### src/rtl/week_5_priority_encoder_seq_if.sv
// Request/grant bundle between raw request lines, the priority encoder and its consumer.
// The master drives requests and acks; the slave (the encoder) drives the grant outputs.
interface week_5_priority_encoder_seq_if #(
    parameter int N     = 8,
    parameter int CNT_W = 8
);
    localparam int W = (N > 1) ? $clog2(N) : 1;

    logic [N-1:0]     req_in;
    logic             ack;
    logic             out_valid;
    logic [W-1:0]     out_idx;
    logic [N-1:0]     out_onehot;
    logic [N-1:0]     pending;
    logic             multi;
    logic [CNT_W-1:0] grant_count;

    modport master (
        output req_in, ack,
        input  out_valid, out_idx, out_onehot, pending, multi, grant_count
    );

    modport slave (
        input  req_in, ack,
        output out_valid, out_idx, out_onehot, pending, multi, grant_count
    );
endinterface

### src/rtl/week_5_priority_encoder_seq.sv
// Registered N-to-log2(N) priority encoder with sticky request capture,
// a valid/ack grant handshake and a wrapping count of completed grants.
module week_5_priority_encoder_seq #(
    parameter int N         = 8,
    parameter int LSB_FIRST = 1,
    parameter int CNT_W     = 8
) (
    input  logic clk,
    input  logic rst,
    week_5_priority_encoder_seq_if.slave bus
);
    localparam int W = (N > 1) ? $clog2(N) : 1;

    typedef enum logic {IDLE, PRESENT} state_t;

    state_t           state_q, state_d;
    logic [N-1:0]     pend_q, pend_d;
    logic [W-1:0]     idx_q, idx_d;
    logic [N-1:0]     oh_q, oh_d;
    logic             vld_q, vld_d;
    logic             multi_q;
    logic [CNT_W-1:0] cnt_q, cnt_d;

    logic             hs;
    logic [N-1:0]     rem;

    function automatic logic [W-1:0] enc(input logic [N-1:0] v);
        logic [W-1:0] r;
        r = '0;
        // The last hit in scan order wins, so scan away from the preferred end.
        for (int i = 0; i < N; i++) begin
            if (LSB_FIRST != 0) begin
                if (v[N-1-i]) r = W'(N-1-i);
            end else begin
                if (v[i]) r = W'(i);
            end
        end
        return r;
    endfunction

    function automatic logic [N-1:0] onehot(input logic [W-1:0] i);
        return {{(N-1){1'b0}}, 1'b1} << i;
    endfunction

    assign hs  = vld_q & bus.ack;
    // Same-cycle re-request of the acked bit must survive, so set is applied after clear.
    assign pend_d = (pend_q & ~(hs ? oh_q : '0)) | bus.req_in;
    // Remaining work deliberately excludes this cycle's req_in.
    assign rem    = pend_q & ~oh_q;

    always_ff @(posedge clk) begin
        if (rst) begin
            state_q <= IDLE;
            pend_q  <= '0;
            idx_q   <= '0;
            oh_q    <= '0;
            vld_q   <= 1'b0;
            multi_q <= 1'b0;
            cnt_q   <= '0;
        end else begin
            state_q <= state_d;
            pend_q  <= pend_d;
            idx_q   <= idx_d;
            oh_q    <= oh_d;
            vld_q   <= vld_d;
            multi_q <= (pend_d & (pend_d - 1'b1)) != '0;
            cnt_q   <= cnt_d;
        end
    end

    always_comb begin
        state_d = state_q;
        case (state_q)
            IDLE:    if (pend_q != '0)      state_d = PRESENT;
            PRESENT: if (hs && rem == '0)   state_d = IDLE;
            default:                        state_d = IDLE;
        endcase
    end

    always_comb begin
        idx_d = idx_q;
        oh_d  = oh_q;
        vld_d = vld_q;
        cnt_d = cnt_q;
        case (state_q)
            IDLE: begin
                if (pend_q != '0) begin
                    idx_d = enc(pend_q);
                    oh_d  = onehot(enc(pend_q));
                    vld_d = 1'b1;
                end else begin
                    idx_d = '0;
                    oh_d  = '0;
                    vld_d = 1'b0;
                end
            end
            PRESENT: begin
                if (hs) begin
                    cnt_d = cnt_q + 1'b1;
                    if (rem != '0) begin
                        idx_d = enc(rem);
                        oh_d  = onehot(enc(rem));
                        vld_d = 1'b1;
                    end else begin
                        idx_d = '0;
                        oh_d  = '0;
                        vld_d = 1'b0;
                    end
                end
            end
            default: begin
                idx_d = '0;
                oh_d  = '0;
                vld_d = 1'b0;
            end
        endcase
    end

    assign bus.out_valid   = vld_q;
    assign bus.out_idx     = idx_q;
    assign bus.out_onehot  = oh_q;
    assign bus.pending     = pend_q;
    assign bus.multi       = multi_q;
    assign bus.grant_count = cnt_q;
endmodule

### src/flat_wrapper.sv
// flat-port wrapper written by rule: the top's interface ports become plain ports
module week_5_priority_encoder_seq_flat 
#(
    parameter int N         = 8,
    parameter int LSB_FIRST = 1,
    parameter int CNT_W     = 8
)
  (clk, rst, bus_req_in, bus_ack, bus_out_valid, bus_out_idx, bus_out_onehot, bus_pending, bus_multi, bus_grant_count);
  week_5_priority_encoder_seq_if #(.N(N), .CNT_W(CNT_W)) bus_i ();
  input  logic clk;
  input  logic rst;
  input wire logic [$bits(bus_i.req_in)-1:0] bus_req_in;
  input wire logic [$bits(bus_i.ack)-1:0] bus_ack;
  output wire logic [$bits(bus_i.out_valid)-1:0] bus_out_valid;
  output wire logic [$bits(bus_i.out_idx)-1:0] bus_out_idx;
  output wire logic [$bits(bus_i.out_onehot)-1:0] bus_out_onehot;
  output wire logic [$bits(bus_i.pending)-1:0] bus_pending;
  output wire logic [$bits(bus_i.multi)-1:0] bus_multi;
  output wire logic [$bits(bus_i.grant_count)-1:0] bus_grant_count;
  assign bus_i.req_in = bus_req_in;
  assign bus_i.ack = bus_ack;
  assign bus_out_valid = bus_i.out_valid;
  assign bus_out_idx = bus_i.out_idx;
  assign bus_out_onehot = bus_i.out_onehot;
  assign bus_pending = bus_i.pending;
  assign bus_multi = bus_i.multi;
  assign bus_grant_count = bus_i.grant_count;
  week_5_priority_encoder_seq #(.N(N), .LSB_FIRST(LSB_FIRST), .CNT_W(CNT_W)) u_core (.clk(clk), .rst(rst), .bus(bus_i));
endmodule
### config.mk
export PLATFORM = ihp-sg13g2
export DESIGN_NAME = week_5_priority_encoder_seq_flat
export DESIGN_NICKNAME = d
export VERILOG_FILES = /design/src/rtl/week_5_priority_encoder_seq_if.sv /design/src/rtl/week_5_priority_encoder_seq.sv /design/src/flat_wrapper.sv
export SDC_FILE = /design/constraint.sdc
export NUM_CORES = 1
export LEC_CHECK = 0
export ABC_AREA = 0
export BUFFER_PORTS_ARGS = -buffer_cell sg13g2_buf_4
export CORE_UTILIZATION = 50
export CTS_CLUSTER_DIAMETER = 60
export DETAILED_ROUTE_END_ITERATION = 10
export PLACE_DENSITY = 0.77
export SLEW_MARGIN = 20
export SYNTH_ARGS = -nofsm -noshare
export SYNTH_HDL_FRONTEND = slang
export SYNTH_SLANG_ARGS = --single-unit
### constraint.sdc
create_clock -name clk -period 1.15 [get_ports clk]
set_clock_uncertainty 0.2 [all_clocks]
set_input_delay 0.0575 -clock clk [delete_from_list [all_inputs] [get_ports clk]]
set_output_delay 0.0575 -clock clk [all_outputs]
set_load 0.01 [all_outputs]
==> impl_metrics.ini <==
[synth]
synth_seq_area_share_pct = 45.6
ys_seq_elements = 30
synth.cell_area_sq_um = 3220
postSynthAreaPerCell_sq_um = 15.2
synth_cells = 212
synth_top_area_share_pct = 45.6
synth_area_leader_cell = dfrbpq_1
synth.area.top_cells = dfrbpq_1 (46%), a21oi_1 (6.8%), nor2_1 (5.9%)
synth-warning-count = 1
synth.distinct_cells = 29

[final_layout]
post_route_cells_drive_above_1_share_pct = 26.2
nets = 380
antenna-diode-count = 0
final_cells = 374
syn_to_final_growth_pct = 55.0

[place]
io_buffers = 39
gp_congestion = 0.506
hpwl_um = 6010
dpl.cell_count = 339

[sta]
tightest_slew_ns = 0.214
period_minus_slack_ns = 1.23
setup_viol = 15
drv_fanout = 0
tns_ns = -0.846
setup_ws_ns = -0.0812
whs_ns = -0.0105
slew_headroom_pct = 91.5
finalHoldViolCount = 1
rsz0062_at_grt = true
report.final.slew_viol_count = 0
timing.fmax_mhz = 812
fin_crit_sh_pct = 107

[drt]
viasPerCell = 5.63
wl_um = 8270
num_vias = 2107
metal2_length_um = 4310
first_iter_violations = 255
final_antenna_net_count = 0
wire_per_inst_um = 22.1
drtPass1Iterations = 4
drcViolationCount = 0
metal3_length_um = 3470
wl_metal4_um = 487

[pwr]
power_leakage_uw = 0.101
pwr_density_cell_nw_per_um2 = 515
ir_drop_v = 0.00790

[die]
rows = 20
design.core.area_sq_um = 6020
die_area_sq_um = 13300
die_h_um = 115
io_pins = 40
initial_core_util_pct = 53.5
taps = 0
die_w_um = 115

[grt]
grt_overflow = 0
grt_pass1_vias = 2088
grt_usage_pct = 8.64
antenna_found_initial = 0
grt_first_pass_wirelength_um = 13000
grt_max_degree = 9

[worst_setup_path]
critical_path_arrival_ns = 1.12
max_stage_delay_ns = 0.25
cp.required_ns = 1.04
crit_family = compound AO/OA/AOI/OAI gates
crit_fanout = 8
critical_path_class = register to register
critPathSlowestCell = dfrbpq_2
worstSetupEndpointType = register
cp_num_buf_inv = 1
cp-start-kind = register
crit_chain = buf_8, nand3_1, a21oi_2, nand3_1, o21ai_1, a221oi_1
crit_path_frequent_cell = nand3_1

[clocking]
h-tree-depth = 3
clk_latency_ns = 0.22
cts_buffer_depth = 2
numClockSinks = 30
cts-root-buf = buf_4
cts.clk_slew.worst_paths_ns = 0.04
cts_buffers = 9
cts_tree = built

[outcome]
status = finished with violations
violations = hold timing, setup timing

[job]
maxCapViolCount = 0

[min_path]
hold_path.class = input port to register
power breakdown:
part / switching [uW] / internal [uW]
Combinational: 235 / 223
Clock: 266 / 340
Sequential: 31.7 / 1470
Total: 533 / 2040
Yosys cell counts:
cell / count
a22oi_1: 3
o21ai_1: 18
nor2_1: 26
nand3b_1: 2
nor2b_1: 7
and2_1: 7
and4_2: 1
nor4_1: 4
a21oi_1: 24
nor3_1: 4
xnor2_1: 3
or3_1: 1
or4_1: 1
tiehi: 1
inv_1: 7
dfrbpq_1: 30
and4_1: 3
nand3_1: 13
nand2_1: 12
and3_1: 4
buf_8: 2
buf_2: 2
a221oi_1: 6
buf_1: 4
or2_1: 3
nand4_1: 2
nand2b_1: 9
a21o_1: 8
xor2_1: 5
timing repair:
| action | in CTS | in global routing |
|---|---|---|
| pin swaps | 19 | 14 |
| gates resized for setup | 10 | 18 |
| setup endpoints to repair | 13 | 19 |
| setup buffers | 5 | 6 |
| hold buffers | 9 | 0 |
| hold endpoints to repair | 23 | 0 |
through the flow:
step / hold WS (ns) / utilization, % / setup slack, ns / area (sq um) / total power, uW
after floorplan: -0.0136 / - / -0.0421 / 3470 / 1710
after global placement: 0.0171 / 73.9 / -0.0864 / 4450 / 1900
after detailed placement: 0.0187 / 73.9 / -0.121 / 4450 / 1900
after CTS: -0.0326 / 80.9 / -0.0456 / 4870 / 2540
after global routing: 0.0272 / 82.9 / -0.169 / 4990 / 2680
final: -0.0105 / 82.9 / -0.0812 / 4990 / 2570
layout by cell type, fill, tap and decap left out, types with 8 or more instances in the layout:
master / instances
tiehi: 30
nand2b_1: 8
nand2_1: 9
buf_2: 15
a21oi_1: 18
buf_1: 64
nor2_1: 26
dfrbpq_1: 18
nand3_1: 13
a21o_1: 8
o21ai_1: 18
dfrbpq_2: 12
inv_1: 9
buf_4: 49
dlygate4sd3_1: 9
layout make-up:
class | count | area, sq um
tie cells | 30 | 218
flip-flops and latches | 30 | 1490
clock buffers | 14 | 167
inverters | 7 | 38.1
repair buffers | 125 | 1340
clock inverters | 2 | 10.9
multi-input cells | 166 | 1730
fillers | 251 | 1030
state kept, by name (all words and copies together), names as in the netlist:
register	count
u_core.bus.out_valid	1
u_core.bus.multi	1
u_core.bus.out_idx	3
u_core.bus.grant_count	8
u_core.state_q	1
u_core.bus.out_onehot	8
u_core.bus.pending	8
logic make-up after synthesis:
kind of cell | share of synthesized area [%]
xor gates and xnor gates | 3.60
buffers and inverters | 4.11
DFF | 45.6
AOI/OAI and AO/OA | 18.7
other | 0.225
and+or+nand+nor | 27.8
worst paths after layout:
path,to,depth (start not counted),slack [ns],start
setup reg to reg,u_core.bus.multi,6,-0.08,u_core.bus.out_valid
hold reg to reg,u_core.bus.grant_count[7],2,0.14,u_core.bus.grant_count[7]
setup / recovery,u_core.bus.multi,6,-0.08,u_core.bus.out_valid
hold / removal,u_core.bus.pending[2],4,-0.01,bus_ack
worst min-delay path, stage by stage:
cell and delay (ns):
buf_4 0.08, nand3_1 0.05, a21oi_1 0.10, nor2_1 0.05
layer usage:
metal,share of wire [%],vias to the layer above,track usage (%)
Metal4,5.9,0,0.141
Metal1,-,1075,-
Metal5,0,-,0
Metal3,42,101,12.9
Metal2,52,931,22.9
Note: power is estimated with default switching activity, not from simulation.
